## config.mk

```make
export PLATFORM = ihp-sg13g2
export DESIGN_NAME = alu_operand_stage_flat
export DESIGN_NICKNAME = d
export VERILOG_FILES = /design/src/rtl/alu_operand_stage_if.sv /design/src/rtl/alu_operand_stage.sv /design/src/flat_wrapper.sv
export SDC_FILE = /design/constraint.sdc
export NUM_CORES = 1
export LEC_CHECK = 0
export BUFFER_PORTS_ARGS = -buffer_cell sg13g2_buf_2
export CORE_MARGIN = 20
export CORE_UTILIZATION = 49
export DETAILED_ROUTE_END_ITERATION = 10
export HOLD_SLACK_MARGIN = 0.12
export PLACE_DENSITY = 0.86
export SLEW_MARGIN = 10
export SYNTH_ARGS = -nofsm -noshare
export SYNTH_HDL_FRONTEND = slang
export SYNTH_SLANG_ARGS = --single-unit
```

## constraint.sdc

```tcl
create_clock -name clk -period 1.2 [get_ports clk]
set_input_delay 0.18 -clock clk [delete_from_list [all_inputs] [get_ports clk]]
set_output_delay 0.18 -clock clk [all_outputs]
set_load 0.05 [all_outputs]
```

## src/rtl/alu_operand_stage_if.sv

```systemverilog
// Decode-to-ALU operand bus: ID handshake, register-file data, pipeline
// forwarding sources and the registered EX-side operands.
interface alu_operand_stage_if #(
   parameter int WIDTH = 32,
   parameter int IMM_W = 16,
   parameter int RA_W  = 5
);
   logic             id_valid;
   logic             id_ready;
   logic             flush;
   logic [RA_W-1:0]  rs;
   logic [RA_W-1:0]  rt;
   logic [WIDTH-1:0] read_d1;
   logic [WIDTH-1:0] read_d2;
   logic [IMM_W-1:0] imm;
   logic [1:0]       ALUsrc;

   logic             exmem_valid;
   logic             exmem_regwrite;
   logic             exmem_is_load;
   logic [RA_W-1:0]  exmem_rd;
   logic [WIDTH-1:0] exmem_data;
   logic             memwb_valid;
   logic             memwb_regwrite;
   logic [RA_W-1:0]  memwb_rd;
   logic [WIDTH-1:0] memwb_data;

   logic             ex_valid;
   logic             ex_ready;
   logic [WIDTH-1:0] ALUin1;
   logic [WIDTH-1:0] ALUin2;
   logic [WIDTH-1:0] store_data;

   modport master (
      output id_valid, flush, rs, rt, read_d1, read_d2, imm, ALUsrc,
      output exmem_valid, exmem_regwrite, exmem_is_load, exmem_rd, exmem_data,
      output memwb_valid, memwb_regwrite, memwb_rd, memwb_data,
      output ex_ready,
      input  id_ready, ex_valid, ALUin1, ALUin2, store_data
   );

   modport slave (
      input  id_valid, flush, rs, rt, read_d1, read_d2, imm, ALUsrc,
      input  exmem_valid, exmem_regwrite, exmem_is_load, exmem_rd, exmem_data,
      input  memwb_valid, memwb_regwrite, memwb_rd, memwb_data,
      input  ex_ready,
      output id_ready, ex_valid, ALUin1, ALUin2, store_data
   );
endinterface

```

## src/rtl/alu_operand_stage.sv

```systemverilog
// ID/EX operand-select register: forwarding, immediate extension, load-use stall.
// Forwarding and hazard detection are built only when ALU_OPERAND_FWD_EN is defined.
module alu_operand_stage #(
   parameter int WIDTH = 32,
   parameter int IMM_W = 16,
   parameter int RA_W  = 5
) (
   input  logic             clk,
   input  logic             rst_n,
   alu_operand_stage_if.slave bus
);

   typedef enum logic {
      S_EMPTY = 1'b0,
      S_FULL  = 1'b1
   } state_t;

   state_t           r_state;
   state_t           w_state_nxt;
   logic             w_load_en;
   logic             w_hazard;
   logic [WIDTH-1:0] w_fwd_a;
   logic [WIDTH-1:0] w_fwd_b;
   logic [WIDTH-1:0] w_imm_sext;
   logic [WIDTH-1:0] w_imm_zext;
   logic [WIDTH-1:0] w_imm_upper;
   logic [WIDTH-1:0] w_opb;
   logic [WIDTH-1:0] r_alu_a;
   logic [WIDTH-1:0] r_alu_b;
   logic [WIDTH-1:0] r_store;

`ifdef ALU_OPERAND_FWD_EN
   logic w_exmem_fwd_ok;
   logic w_memwb_fwd_ok;

   // A load in EX/MEM has no data yet, so it is excluded from forwarding
   assign w_exmem_fwd_ok = bus.exmem_valid & bus.exmem_regwrite & ~bus.exmem_is_load;
   assign w_memwb_fwd_ok = bus.memwb_valid & bus.memwb_regwrite;

   always_comb begin
      w_fwd_a = bus.read_d1;
      if (bus.rs != '0) begin
         if (w_exmem_fwd_ok && (bus.exmem_rd == bus.rs))
            w_fwd_a = bus.exmem_data;
         else if (w_memwb_fwd_ok && (bus.memwb_rd == bus.rs))
            w_fwd_a = bus.memwb_data;
      end
   end

   always_comb begin
      w_fwd_b = bus.read_d2;
      if (bus.rt != '0) begin
         if (w_exmem_fwd_ok && (bus.exmem_rd == bus.rt))
            w_fwd_b = bus.exmem_data;
         else if (w_memwb_fwd_ok && (bus.memwb_rd == bus.rt))
            w_fwd_b = bus.memwb_data;
      end
   end

   assign w_hazard = bus.id_valid & bus.exmem_valid & bus.exmem_regwrite &
                     bus.exmem_is_load & (bus.exmem_rd != '0) &
                     ((bus.exmem_rd == bus.rs) | (bus.exmem_rd == bus.rt));
`else
   logic w_unused_fwd;

   assign w_fwd_a  = bus.read_d1;
   assign w_fwd_b  = bus.read_d2;
   assign w_hazard = 1'b0;
   assign w_unused_fwd = ^{bus.exmem_valid, bus.exmem_regwrite, bus.exmem_is_load,
                           bus.exmem_rd, bus.exmem_data, bus.memwb_valid,
                           bus.memwb_regwrite, bus.memwb_rd, bus.memwb_data};
`endif

   // Size casts avoid zero-width replications when WIDTH == IMM_W
   assign w_imm_sext  = WIDTH'($signed(bus.imm));
   assign w_imm_zext  = WIDTH'(bus.imm);
   assign w_imm_upper = w_imm_zext << (WIDTH - IMM_W);

   always_comb begin
      w_opb = w_fwd_b;
      unique case (bus.ALUsrc)
         2'd0:    w_opb = w_fwd_b;
         2'd1:    w_opb = w_imm_sext;
         2'd2:    w_opb = w_imm_zext;
         2'd3:    w_opb = w_imm_upper;
         default: w_opb = w_fwd_b;
      endcase
   end

   assign bus.id_ready = ((r_state == S_EMPTY) | bus.ex_ready) & ~w_hazard;
   assign bus.ex_valid = (r_state == S_FULL);

   always_ff @(posedge clk or negedge rst_n) begin
      if (!rst_n)
         r_state <= S_EMPTY;
      else
         r_state <= w_state_nxt;
   end

   // Flush outranks a same-cycle accept; a load while full is a pass-through
   always_comb begin
      w_state_nxt = r_state;
      w_load_en   = 1'b0;
      if (bus.flush) begin
         w_state_nxt = S_EMPTY;
      end else if (bus.id_valid && bus.id_ready) begin
         w_state_nxt = S_FULL;
         w_load_en   = 1'b1;
      end else if (bus.ex_ready && (r_state == S_FULL)) begin
         w_state_nxt = S_EMPTY;
      end
   end

   always_ff @(posedge clk or negedge rst_n) begin
      if (!rst_n) begin
         r_alu_a <= '0;
         r_alu_b <= '0;
         r_store <= '0;
      end else if (w_load_en) begin
         r_alu_a <= w_fwd_a;
         r_alu_b <= w_opb;
         r_store <= w_fwd_b;
      end
   end

   assign bus.ALUin1     = r_alu_a;
   assign bus.ALUin2     = r_alu_b;
   assign bus.store_data = r_store;

endmodule
```

## src/flat_wrapper.sv

```systemverilog
// flat-port wrapper written by rule: the top's interface ports become plain ports
module alu_operand_stage_flat 
#(
   parameter int WIDTH = 32,
   parameter int IMM_W = 16,
   parameter int RA_W  = 5
)
  (clk, rst_n, bus_id_valid, bus_flush, bus_rs, bus_rt, bus_read_d1, bus_read_d2, bus_imm, bus_ALUsrc, bus_exmem_valid, bus_exmem_regwrite, bus_exmem_is_load, bus_exmem_rd, bus_exmem_data, bus_memwb_valid, bus_memwb_regwrite, bus_memwb_rd, bus_memwb_data, bus_ex_ready, bus_id_ready, bus_ex_valid, bus_ALUin1, bus_ALUin2, bus_store_data);
  alu_operand_stage_if #(.WIDTH(WIDTH), .IMM_W(IMM_W), .RA_W(RA_W)) bus_i ();
  input  logic clk;
  input  logic rst_n;
  input wire logic [$bits(bus_i.id_valid)-1:0] bus_id_valid;
  input wire logic [$bits(bus_i.flush)-1:0] bus_flush;
  input wire logic [$bits(bus_i.rs)-1:0] bus_rs;
  input wire logic [$bits(bus_i.rt)-1:0] bus_rt;
  input wire logic [$bits(bus_i.read_d1)-1:0] bus_read_d1;
  input wire logic [$bits(bus_i.read_d2)-1:0] bus_read_d2;
  input wire logic [$bits(bus_i.imm)-1:0] bus_imm;
  input wire logic [$bits(bus_i.ALUsrc)-1:0] bus_ALUsrc;
  input wire logic [$bits(bus_i.exmem_valid)-1:0] bus_exmem_valid;
  input wire logic [$bits(bus_i.exmem_regwrite)-1:0] bus_exmem_regwrite;
  input wire logic [$bits(bus_i.exmem_is_load)-1:0] bus_exmem_is_load;
  input wire logic [$bits(bus_i.exmem_rd)-1:0] bus_exmem_rd;
  input wire logic [$bits(bus_i.exmem_data)-1:0] bus_exmem_data;
  input wire logic [$bits(bus_i.memwb_valid)-1:0] bus_memwb_valid;
  input wire logic [$bits(bus_i.memwb_regwrite)-1:0] bus_memwb_regwrite;
  input wire logic [$bits(bus_i.memwb_rd)-1:0] bus_memwb_rd;
  input wire logic [$bits(bus_i.memwb_data)-1:0] bus_memwb_data;
  input wire logic [$bits(bus_i.ex_ready)-1:0] bus_ex_ready;
  output wire logic [$bits(bus_i.id_ready)-1:0] bus_id_ready;
  output wire logic [$bits(bus_i.ex_valid)-1:0] bus_ex_valid;
  output wire logic [$bits(bus_i.ALUin1)-1:0] bus_ALUin1;
  output wire logic [$bits(bus_i.ALUin2)-1:0] bus_ALUin2;
  output wire logic [$bits(bus_i.store_data)-1:0] bus_store_data;
  assign bus_i.id_valid = bus_id_valid;
  assign bus_i.flush = bus_flush;
  assign bus_i.rs = bus_rs;
  assign bus_i.rt = bus_rt;
  assign bus_i.read_d1 = bus_read_d1;
  assign bus_i.read_d2 = bus_read_d2;
  assign bus_i.imm = bus_imm;
  assign bus_i.ALUsrc = bus_ALUsrc;
  assign bus_i.exmem_valid = bus_exmem_valid;
  assign bus_i.exmem_regwrite = bus_exmem_regwrite;
  assign bus_i.exmem_is_load = bus_exmem_is_load;
  assign bus_i.exmem_rd = bus_exmem_rd;
  assign bus_i.exmem_data = bus_exmem_data;
  assign bus_i.memwb_valid = bus_memwb_valid;
  assign bus_i.memwb_regwrite = bus_memwb_regwrite;
  assign bus_i.memwb_rd = bus_memwb_rd;
  assign bus_i.memwb_data = bus_memwb_data;
  assign bus_i.ex_ready = bus_ex_ready;
  assign bus_id_ready = bus_i.id_ready;
  assign bus_ex_valid = bus_i.ex_valid;
  assign bus_ALUin1 = bus_i.ALUin1;
  assign bus_ALUin2 = bus_i.ALUin2;
  assign bus_store_data = bus_i.store_data;
  alu_operand_stage #(.WIDTH(WIDTH), .IMM_W(IMM_W), .RA_W(RA_W)) u_core (.clk(clk), .rst_n(rst_n), .bus(bus_i));
endmodule
```

## ihp-sg13g2_excerpts/config.mk

```make
# Excerpt of ihp-sg13g2/config.mk
# A value set with ?= is a default, which the design's own settings replace.
export DONT_USE_CELLS += \
sg13g2_lgcp_1 \
sg13g2_sighold \
sg13g2_slgcp_1 \
sg13g2_dfrbp_2
export IO_PLACER_V ?= Metal2
export IO_PLACER_H ?= Metal3
export CORE_MARGIN ?= 17.5
export PLACE_DENSITY ?= 0.65
export MIN_ROUTING_LAYER    ?= Metal2
export MAX_ROUTING_LAYER    ?= Metal5
```

## ihp-sg13g2_excerpts/tech.lef

```lef
# Excerpt of ihp-sg13g2/lef/sg13g2_tech.lef
LAYER Metal1
  TYPE ROUTING ;
  DIRECTION HORIZONTAL ;
  PITCH 0.42 ;
  WIDTH 0.16 ;
END Metal1
LAYER Metal2
  TYPE ROUTING ;
  DIRECTION VERTICAL ;
  PITCH 0.48 ;
  WIDTH 0.20 ;
END Metal2
LAYER Metal3
  TYPE ROUTING ;
  DIRECTION HORIZONTAL ;
  PITCH 0.42 ;
  WIDTH 0.20 ;
END Metal3
LAYER Metal4
  TYPE ROUTING ;
  DIRECTION VERTICAL ;
  PITCH 0.48 ;
  WIDTH 0.20 ;
END Metal4
LAYER Metal5
  TYPE ROUTING ;
  DIRECTION HORIZONTAL ;
  PITCH 0.42 ;
  WIDTH 0.20 ;
END Metal5
# Excerpt of ihp-sg13g2/lef/sg13g2_stdcell.lef
SITE CoreSite
  CLASS CORE ;
  SIZE 0.48 BY 3.78 ;
END CoreSite
```

## ihp-sg13g2_excerpts/setRC.tcl

```tcl
# Excerpt of ihp-sg13g2/setRC.tcl
# kohm/um and pF/um, for estimates until the routed wires are extracted.
set_layer_rc -layer Metal2 -resistance 2.53519E-03 -capacitance 1.69121E-04
set_layer_rc -layer Metal3 -resistance 1.54329E-03 -capacitance 1.82832E-04
set_layer_rc -layer Metal4 -resistance 6.31424E-04 -capacitance 1.66454E-04
set_layer_rc -layer Metal5 -resistance 6.84051E-04 -capacitance 8.57431E-05
set_wire_rc -signal -resistance 2.07259E-03 -capacitance 1.73072E-04
set_wire_rc -clock -resistance 2.48603E-03 -capacitance 1.44812E-04
```

## ihp-sg13g2_excerpts/cells.lib

```liberty
/* An excerpt, not the whole library; the values are those that the flow read. Cells: for some kinds
   of gate, the type with the most instances after synthesis. Some cells of the worst setup path
   after layout are included. Delay tables are given for some arcs of that path. The other tables
   are samples, cut to their first index points. Other cells, attributes and tables are omitted. */
/* ihp-sg13g2/lib/sg13g2_stdcell_typ_1p20V_25C.lib */
library (sg13g2_stdcell_typ_1p20V_25C) {
  delay_model : table_lookup;
  capacitive_load_unit (1,pf);
  leakage_power_unit : "1pW";
  time_unit : "1ns";
  voltage_unit : "1V";
  nom_temperature : 25;
  nom_voltage : 1.2;
  operating_conditions (sg13g2_stdcell_typ_1p20V_25C) {
    process : 1;
    temperature : 25;
    voltage : 1.2;
  }
  power_lut_template (POWER_7x7ds1) {
    variable_1 : input_transition_time;
    variable_2 : total_output_net_capacitance;
  }
  lu_table_template (TIMING_DELAY_7x7ds1) {
    variable_1 : input_net_transition;
    variable_2 : total_output_net_capacitance;
  }
  power_lut_template (passive_POWER_7x1ds1) {
    variable_1 : input_transition_time;
  }
  cell (sg13g2_a22oi_1) {
    area : 10.8486;
    cell_leakage_power : 138.865;
    pin (Y) {
      direction : "output";
      function : "!((A1*A2)+(B1*B2))";
    }
    pin (A1) {
      direction : "input";
      capacitance : 0.00310361;
    }
    pin (A2) {
      direction : "input";
      capacitance : 0.00309569;
    }
    pin (B1) {
      direction : "input";
      capacitance : 0.00303787;
    }
    pin (B2) {
      direction : "input";
      capacitance : 0.00301539;
    }
  }
  cell (sg13g2_and2_1) {
    area : 9.072;
    cell_leakage_power : 137.61;
    pin (X) {
      direction : "output";
      function : "(A*B)";
      timing () {
        related_pin : "B";
        timing_sense : positive_unate;
        timing_type : combinational;
        cell_rise (TIMING_DELAY_7x7ds1) {
          index_1 ("0.0186, 0.0966, 0.174, 0.3294, 0.6408, 1.263, 2.5074");
          index_2 ("0.001, 0.0234, 0.039, 0.0648, 0.108, 0.18, 0.3");
          values ( \
            "0.0708644, 0.139707, 0.183297, 0.254913, 0.374553, 0.573992, 0.906072", \
            "0.101782, 0.171414, 0.21506, 0.286705, 0.406499, 0.60576, 0.938076", \
            "0.12286, 0.19369, 0.237393, 0.309169, 0.428788, 0.628273, 0.960245", \
            "0.153264, 0.226618, 0.270243, 0.341977, 0.461873, 0.661303, 0.993491", \
            "0.194895, 0.275986, 0.319144, 0.390797, 0.510158, 0.709518, 1.04161", \
            "0.249501, 0.343695, 0.388548, 0.460117, 0.57928, 0.778562, 1.11102", \
            "0.321032, 0.436225, 0.485923, 0.559083, 0.679413, 0.879465, 1.2122" \
          );
        }
      }
    }
    pin (A) {
      direction : "input";
      capacitance : 0.00254256;
    }
    pin (B) {
      direction : "input";
      capacitance : 0.00253612;
    }
  }
  cell (sg13g2_buf_2) {
    area : 9.072;
    pin (X) {
      direction : "output";
      function : "A";
      timing () {
        related_pin : "A";
        timing_sense : positive_unate;
        timing_type : combinational;
        cell_fall (TIMING_DELAY_7x7ds1) {
          index_1 ("0.0186, 0.0966, 0.174, 0.3294, 0.6408, 1.263, 2.5074");
          index_2 ("0.001, 0.0468, 0.078, 0.1296, 0.216, 0.36, 0.6");
          values ( \
            "0.0610477, 0.122568, 0.157706, 0.215185, 0.311077, 0.470558, 0.736255", \
            "0.0973287, 0.160149, 0.195372, 0.252816, 0.348678, 0.508213, 0.773823", \
            "0.121182, 0.185907, 0.221283, 0.278717, 0.374545, 0.533945, 0.799671", \
            "0.154834, 0.224317, 0.259635, 0.317004, 0.4127, 0.572011, 0.837483", \
            "0.200369, 0.278554, 0.314848, 0.371552, 0.466412, 0.625818, 0.890958", \
            "0.25536, 0.348347, 0.386094, 0.442896, 0.537948, 0.696205, 0.961124", \
            "0.323575, 0.436744, 0.478766, 0.539276, 0.635419, 0.794093, 1.05872" \
          );
        }
      }
    }
    pin (A) {
      direction : "input";
      capacitance : 0.00261926;
    }
  }
  cell (sg13g2_dfrbpq_1) {
    area : 48.9888;
    cell_leakage_power : 510.516;
    pin (Q) {
      direction : "output";
      function : "IQ";
    }
    pin (CLK) {
      direction : "input";
      capacitance : 0.00276968;
      internal_power () {
        rise_power (passive_POWER_7x1ds1) {
          index_1 ("0.0186, 0.0966, 0.174");
          values ( \
            "0.0110468, 0.0106605, 0.0106869" \
          );
        }
      }
    }
    pin (D) {
      direction : "input";
      capacitance : 0.00141962;
    }
    pin (RESET_B) {
      direction : "input";
      capacitance : 0.00508666;
    }
    ff (IQ,IQN) {
      clear : "RESET_B'";
      clocked_on : "CLK";
      next_state : "D";
    }
  }
  cell (sg13g2_inv_1) {
    area : 5.4432;
    cell_leakage_power : 63.0032;
    pin (Y) {
      direction : "output";
      function : "!(A)";
    }
    pin (A) {
      direction : "input";
      capacitance : 0.00286745;
    }
  }
  cell (sg13g2_mux2_1) {
    area : 18.144;
    cell_leakage_power : 246.339;
    pin (X) {
      direction : "output";
      function : "(!S*A0)+(S*A1)";
      internal_power () {
        related_pin : "S";
        rise_power (POWER_7x7ds1) {
          index_1 ("0.0186, 0.0966, 0.174");
          index_2 ("0.001, 0.0234, 0.039");
          values ( \
            "0.00907677, 0.00945737, 0.00948487", \
            "0.00898543, 0.00934673, 0.00940513", \
            "0.00895423, 0.00924473, 0.00930633" \
          );
        }
      }
    }
    pin (A0) {
      direction : "input";
      capacitance : 0.00278055;
    }
    pin (A1) {
      direction : "input";
      capacitance : 0.00288461;
    }
    pin (S) {
      direction : "input";
      capacitance : 0.00505031;
    }
  }
  cell (sg13g2_nor2b_2) {
    area : 12.7008;
    pin (Y) {
      direction : "output";
      function : "!(A+!B_N)";
      timing () {
        related_pin : "A";
        timing_sense : negative_unate;
        timing_type : combinational;
        cell_rise (TIMING_DELAY_7x7ds1) {
          index_1 ("0.0186, 0.0966, 0.174, 0.3294, 0.6408, 1.263, 2.5074");
          index_2 ("0.001, 0.0468, 0.078, 0.1296, 0.216, 0.36, 0.6");
          values ( \
            "0.0307219, 0.166918, 0.257092, 0.405377, 0.653767, 1.06762, 1.75655", \
            "0.0513053, 0.202243, 0.292557, 0.441398, 0.690123, 1.10406, 1.79484", \
            "0.0617032, 0.235822, 0.327424, 0.476224, 0.724669, 1.13937, 1.82792", \
            "0.0761514, 0.293664, 0.394833, 0.548381, 0.797729, 1.21153, 1.90119", \
            "0.0947806, 0.380969, 0.505954, 0.681406, 0.944173, 1.36145, 2.05083", \
            "0.118572, 0.500238, 0.662401, 0.883606, 1.19224, 1.64553, 2.34493", \
            "0.148311, 0.654464, 0.874507, 1.16672, 1.56439, 2.11179, 2.89584" \
          );
        }
      }
    }
    pin (A) {
      direction : "input";
      capacitance : 0.00567165;
    }
    pin (B_N) {
      direction : "input";
      capacitance : 0.00268047;
    }
  }
}
```

* Word level (Yosys, flattened, before mapping)
Index checks and enable logic that the tools add are counted.
** Storage, ports and cells
- Output and inout bits :: 98
- Flip-flop bits (word level) :: 97
- Input port bits :: 176
- Word-level logic and storage cells :: 19
** Cells by class
- Eq/ne operators :: 3
- Bitwise logic cells :: 2
- Reductions and logical operators :: 4
- Multiplexer cells :: 6
** Operator list (number)
- 32-bit one-hot mux with 4 select lines :: 1
- 1-bit 2-to-1 mux :: 5
- 2-bit == test, second input constant :: 2
- 3-bit nonzero test :: 1
- 2-bit by 1-bit == test with 1-bit output, second input constant :: 1
- 1-bit logical AND :: 2
- 2-bit zero test :: 1
- 1-bit NOT :: 1
- 1-bit OR :: 1

* Logic depth before layout (Yosys ltp)
- Depth after elaboration :: 5
- Mapped depth :: 6
- Gate-level depth less buffers :: 3

* Least setup slack after synthesis
OpenSTA, ideal clock, no wires.
- Kind :: register to register
- From :: register u_core.r_state (netlist: u_core.bus.ex_valid)
- To :: register u_core.r_alu_b[10] (netlist: u_core.bus.ALUin2[10])
- Required time :: 1075 ps
- Library setup time :: 125 ps
- Setup slack :: 178 ps
- Arrival time :: 898 ps
- Stages on the path, launching flop included :: 6
- Period minus slack after synthesis :: 1022 ps
- Buffers on the path :: 2
- Path through :: dfrbpq_1 > nand2b_1 > buf_2 > buf_2 > a21oi_1 > a21oi_1
** Between the ends
- Word-level cells in the longest chain between the ends :: 5
** RTL lines
- start, declared :: RTL line alu_operand_stage.sv:18 : state_t r_state;
- start signal, assigned :: RTL line alu_operand_stage.sv:97 : r_state <= w_state_nxt;
- 1-bit NOT :: RTL line alu_operand_stage.sv:90 : assign bus.id_ready = ((r_state == S_EMPTY) | bus.ex_ready) & ~w_hazard;
- 1-bit OR :: RTL line alu_operand_stage.sv:90
- named net bus_id_ready :: RTL line flat_wrapper.sv:30 : output wire logic [$bits(bus_i.id_ready)-1:0] bus_id_ready;
- 1-bit logical AND :: RTL line alu_operand_stage.sv:106 : end else if (bus.id_valid && bus.id_ready) begin
- 1-bit 2-to-1 mux :: RTL line alu_operand_stage.sv:106
- 1-bit 2-to-1 mux :: RTL line alu_operand_stage.sv:104 : if (bus.flush) begin
- end signal, assigned :: RTL line alu_operand_stage.sv:121 : r_alu_b <= w_opb;
- end, declared :: RTL line alu_operand_stage.sv:29 : logic [WIDTH-1:0] r_alu_b;
The timed path passes the listed nets, and every way through them passes these cells.
A chain may end at the register's enable or synchronous reset.

* Worst setup path after layout
- From :: input bus_flush
- To :: register u_core.r_alu_b[0] (netlist: u_core.bus.ALUin2[0])
** Between the ends
- Word-level cells in the longest chain between the ends :: 1
** RTL lines
- start, declared :: RTL line flat_wrapper.sv:13 : input wire logic [$bits(bus_i.flush)-1:0] bus_flush;
- 1-bit 2-to-1 mux :: RTL line alu_operand_stage.sv:104
Every way passes these cells.

* Use of the excerpt's cells after synthesis
** Instances and area
- dfrbpq_1 :: number 97, total area 4751.9 um2
- mux2_1 :: number 79, total area 1433.4 um2
- a22oi_1 :: number 47, total area 509.9 um2
- inv_1 :: number 17, total area 92.5 um2
- and2_1 :: number 16, total area 145.2 um2
- buf_2 :: number 7, total area 63.5 um2
- nor2b_2 :: number 2, total area 25.4 um2
- other types (11) :: number 60, total area 774.7 um2
- all cells :: number 325, total area 7796.5 um2

* Cell delays on the worst setup path of the routed design
With extracted wires. A load is pins plus wire; the timer also models wire resistance, so a delay can differ from the table's value at that load.
** Launch
- Kind :: input to register
- Arrival at the input port :: 0.1800 ns
** Arcs
- dlygate4sd3_1 :: timing arc A -> X, edges fall -> fall, input wire delay 0.0000 ns, input slew 0.0001 ns, fanout 1, load capacitance 0.0053 pF, arc delay 0.3638 ns, arrival at the output 0.5438 ns
- buf_2 :: timing arc A -> X, edges fall -> fall, input wire delay 0.0001 ns, input slew 0.0433 ns, fanout 2, load capacitance 0.0099 pF, arc delay 0.0846 ns, arrival at the output 0.6285 ns
- nor2b_2 :: timing arc A -> Y, edges fall -> rise, input wire delay 0.0001 ns, input slew 0.0285 ns, fanout 2, load capacitance 0.0066 pF, arc delay 0.0502 ns, arrival at the output 0.6788 ns
- and2_1 :: timing arc B -> X, edges rise -> rise, input wire delay 0.0001 ns, input slew 0.0454 ns, fanout 5, load capacitance 0.0408 pF, arc delay 0.1986 ns, arrival at the output 0.8775 ns
- buf_1 :: timing arc A -> X, edges rise -> rise, input wire delay 0.0001 ns, input slew 0.1717 ns, fanout 6, load capacitance 0.0443 pF, arc delay 0.2283 ns, arrival at the output 1.1059 ns
- buf_2 :: timing arc A -> X, edges rise -> rise, input wire delay 0.0005 ns, input slew 0.1859 ns, fanout 6, load capacitance 0.0265 pF, arc delay 0.1609 ns, arrival at the output 1.2673 ns
- a21oi_1 :: timing arc A1 -> Y, edges rise -> fall, input wire delay 0.0004 ns, input slew 0.0676 ns, fanout 1, load capacitance 0.0061 pF, arc delay 0.0811 ns, arrival at the output 1.3487 ns
** At the end point
- Arrival time :: 1.3488 ns
- Required time :: 1.4112 ns
- Setup slack :: 0.0624 ns

==> results.py <==
metrics = {
    "logic_synthesis": {
        "netlist_area_sq_mm": 0.00780,
        "avgSynthCellArea_sq_um": 24.0,
        "yosysSeqAreaShare_pct": 60.9,
        "ys_warn_count": 1,
        "synth_nets": 501,
        "synth-simple-area-share_pct": 2.91,
        "synth_compound_area_share_pct": 10.6,
        "ys_ff_latch": 97,
        "synth_area_leaders": "dfrbpq_1, mux2_1, a22oi_1, a21oi_1, and2_1",
        "synth_xor_area_share_pct": 0.186,
        "synth_most_common_cell": "dfrbpq_1",
        "yosysTopAreaCellShare_pct": 60.9,
        "netlist_instances": 325,
        "yosysUniqueCellTypes": 18,
        "synth_top_cells_by_count": "dfrbpq_1, mux2_1, a22oi_1",
        "muxShareOfSynthArea_pct": 18.4,
        "synth_comb_area_leader": "multiplexers",
        "yosysTopAreaCell": "dfrbpq_1",
        "ys.flop_type": "dfrbpq_1",
    },
    "critical_path": {
        "startpoint_type": "input port",
        "reg2reg_from": "u_core.bus.ex_valid",
        "required_ns": 1.41,
        "cp-startpoint": "bus_flush",
        "endpoint_kind": "register",
        "arrival_ns": 1.35,
        "cp_max_fo": 6,
        "worstSetupPathType": "input port to register",
    },
    "power": {
        "p_leak_uw": 0.355,
        "seqPwrFrac_pct": 55.2,
        "p_sw_uw": 2480,
        "switching_share_pct": 26.6,
        "internal_power_uw": 6850,
        "pwr-share-clk_pct": 20.2,
        "comb_power_share_pct": 24.6,
        "power.density_mw_per_mm2": 820,
        "vdd_ir_drop_max_uv": 11900,
    },
    "clock_tree": {
        "cts_buffer_depth": 2,
        "cts_buffers": 17,
        "clk_latency_ns": 0.34,
        "htree_num_levels": 4,
        "clock-sinks": 97,
        "clk_pin_slew_worst_paths_ns": 0.04,
        "post_cts_resized": 0,
        "cts_root_buf": "buf_4",
        "cts_tree": "done",
    },
    "detailed_routing": {
        "final_antenna_net_count": 0,
        "drt-initial-drc-count": 193,
        "num_vias": 3831,
        "firstDrtPassIters": 4,
        "drt-metal2-wl_um": 12300,
        "post-route-drc-count": 0,
        "wl_metal4_um": 595,
        "route.detailed.wl_per_inst_um": 33.9,
        "vias_per_cell": 5.87,
        "route.metal3.wl_um": 9270,
        "finalWirelength_um": 22200,
    },
    "timing": {
        "final.setup.tns_ns": 0,
        "relSlewSlack_pct": 91.7,
        "drv_slew": 0,
        "fmax_mhz": 879,
        "whs_ns": 0.140,
        "rsz0062_at_grt": "no",
        "clock_skew_ns": 0.00408,
        "final.period_utilization_pct": 94.8,
        "period_needed_ns": 1.14,
        "worst_slew_pin_slew_ns": 0.207,
        "hold_viol": 0,
        "setup_viol": 0,
        "drv_fanout": 1,
    },
    "final_layout": {
        "syn_to_final_growth_pct": 46.0,
        "drive_gt1_share_pct": 35.8,
        "nets": 816,
        "antenna_cells": 0,
    },
    "outcome": {
        "violations": "max-fanout violations",
        "status": "complete, but fails checks",
    },
    "floorplan": {
        "die_w_um": 166,
        "top_level_ports": 274,
        "n_tap_cell": 0,
        "start_util_pct": 51.3,
        "die-area_sq_mm": 0.0276,
        "fp.dieH_um": 166,
        "core_sq_mm": 0.0152,
        "fp-row-count": 32,
    },
    "grt": {
        "grt_max_degree": 17,
        "antenna_found_initial": 0,
        "grt_overflow_total": 0,
        "grt_pass1_vias": 4019,
        "grt_pass1_wl_um": 32700,
        "grt_use_total_pct": 10.7,
    },
    "run": {
        "cap_violations": 0,
    },
    "place": {
        "gp_congestion": 0.625,
        "io_buffers": 184,
        "post-dp-hpwl_um": 15600,
    },
    "worst_hold_path": {
        "min_from": "bus_imm[9]",
        "hold_path_class": "input port to register",
    },
}
-- cell families after synthesis --
logic type | Yosys count
buffers and inverters | 43
flip-flops | 97
AND/OR/NAND/NOR | 23
XOR/XNOR | 1
AO/OA/AOI/OAI | 82
multiplexers | 79
-- routing by layer --
layer | GRT usage (%) | vias up | part of all wire [%]
Metal5 | 0 | - | 0
Metal4 | 0.195 | 0 | 2.7
Metal2 | 28.6 | 1847 | 55
Metal3 | 15.6 | 86 | 42
Metal1 | - | 1898 | -
-- sequential cells by signal, indices dropped and copies added (netlist names) --
name / count
u_core.bus.ALUin1: 32
u_core.bus.ALUin2: 32
u_core.bus.store_data: 32
u_core.bus.ex_valid: 1
-- placed cells by master (no fill, tap or decap), drive strengths merged --
cell | Yosys | final
a21oi | 35 | 35
a22oi | 47 | 47
and2 | 16 | 16
and3 | 1 | 1
buf | 26 | 257
dfrbpq | 97 | 97
dlygate4sd3 | 0 | 82
inv | 17 | 32
mux2 | 79 | 79
nand2 | 1 | 1
nand2b | 1 | 1
nand3b | 1 | 1
nor2 | 1 | 1
nor2b | 2 | 2
xor2 | 1 | 1
-- power groups by stage --
stage | registers, uW | logic, uW | clock network, uW
2_1_floorplan | 6040 | 486 | 0
3_3_place_gp | 5160 | 2070 | 0
3_5_place_dp | 5180 | 2100 | 0
4_1_cts | 5140 | 2270 | 1900
5_1_grt | 5190 | 2400 | 2020
6_report | 5160 | 2300 | 1880
-- timing repair --
item                                    CTS  global route
setup buffers                             0             0
endpoints found under the hold margin   100             0
endpoints found under the setup margin    0             0
hold buffers                             82             0
-- metrics by stage --
stage | std cells | utilization [%] | worst slack, ns | power [uW] | cell area [sq um]
after floorplan | 325 | - | 0.178 | 6520 | 7800
after global placement | 539 | 62.9 | 0.0988 | 7230 | 9570
after detailed placement | 539 | 62.9 | 0.0779 | 7280 | 9570
after CTS | 653 | 74.8 | 0.0825 | 9320 | 11400
after global routing | 653 | 74.8 | 0.0346 | 9610 | 11400
final | 653 | 74.8 | 0.0624 | 9340 | 11400
-- critical path, cell delays in order --
cell and delay (ns):
dlygate4sd3_1 0.36, buf_2 0.08, nor2b_2 0.05, and2_1 0.20
buf_1 0.23, buf_2 0.16, a21oi_1 0.08
-- layout make-up --
| class | instances | area, sq um |
|---|---|---|
| fillers | 587 | 3830 |
| clock inverters | 15 | 81.6 |
| inverters | 17 | 92.5 |
| clock buffers | 17 | 392 |
| multi-input cells | 185 | 2500 |
| repair buffers | 322 | 3560 |
| flip-flops and latches | 97 | 4750 |
-- worst paths after layout --
| path | to | slack (ns) | depth (start not counted) |
|---|---|---|---|
| min in group asynchronous | u_core.bus.ALUin2[6] | 0.46 | 2 |
| max in group asynchronous | u_core.bus.store_data[5] | 0.33 | 4 |
| worst min-delay path | u_core.bus.ALUin2[9] | 0.14 | 3 |
| worst min register to register | u_core.bus.ALUin2[12] | 0.28 | 2 |
| worst max-delay path | u_core.bus.ALUin2[0] | 0.06 | 7 |
| worst max register to register | u_core.bus.ALUin2[0] | 0.17 | 5 |
Note: power is estimated with default switching activity, not from simulation.
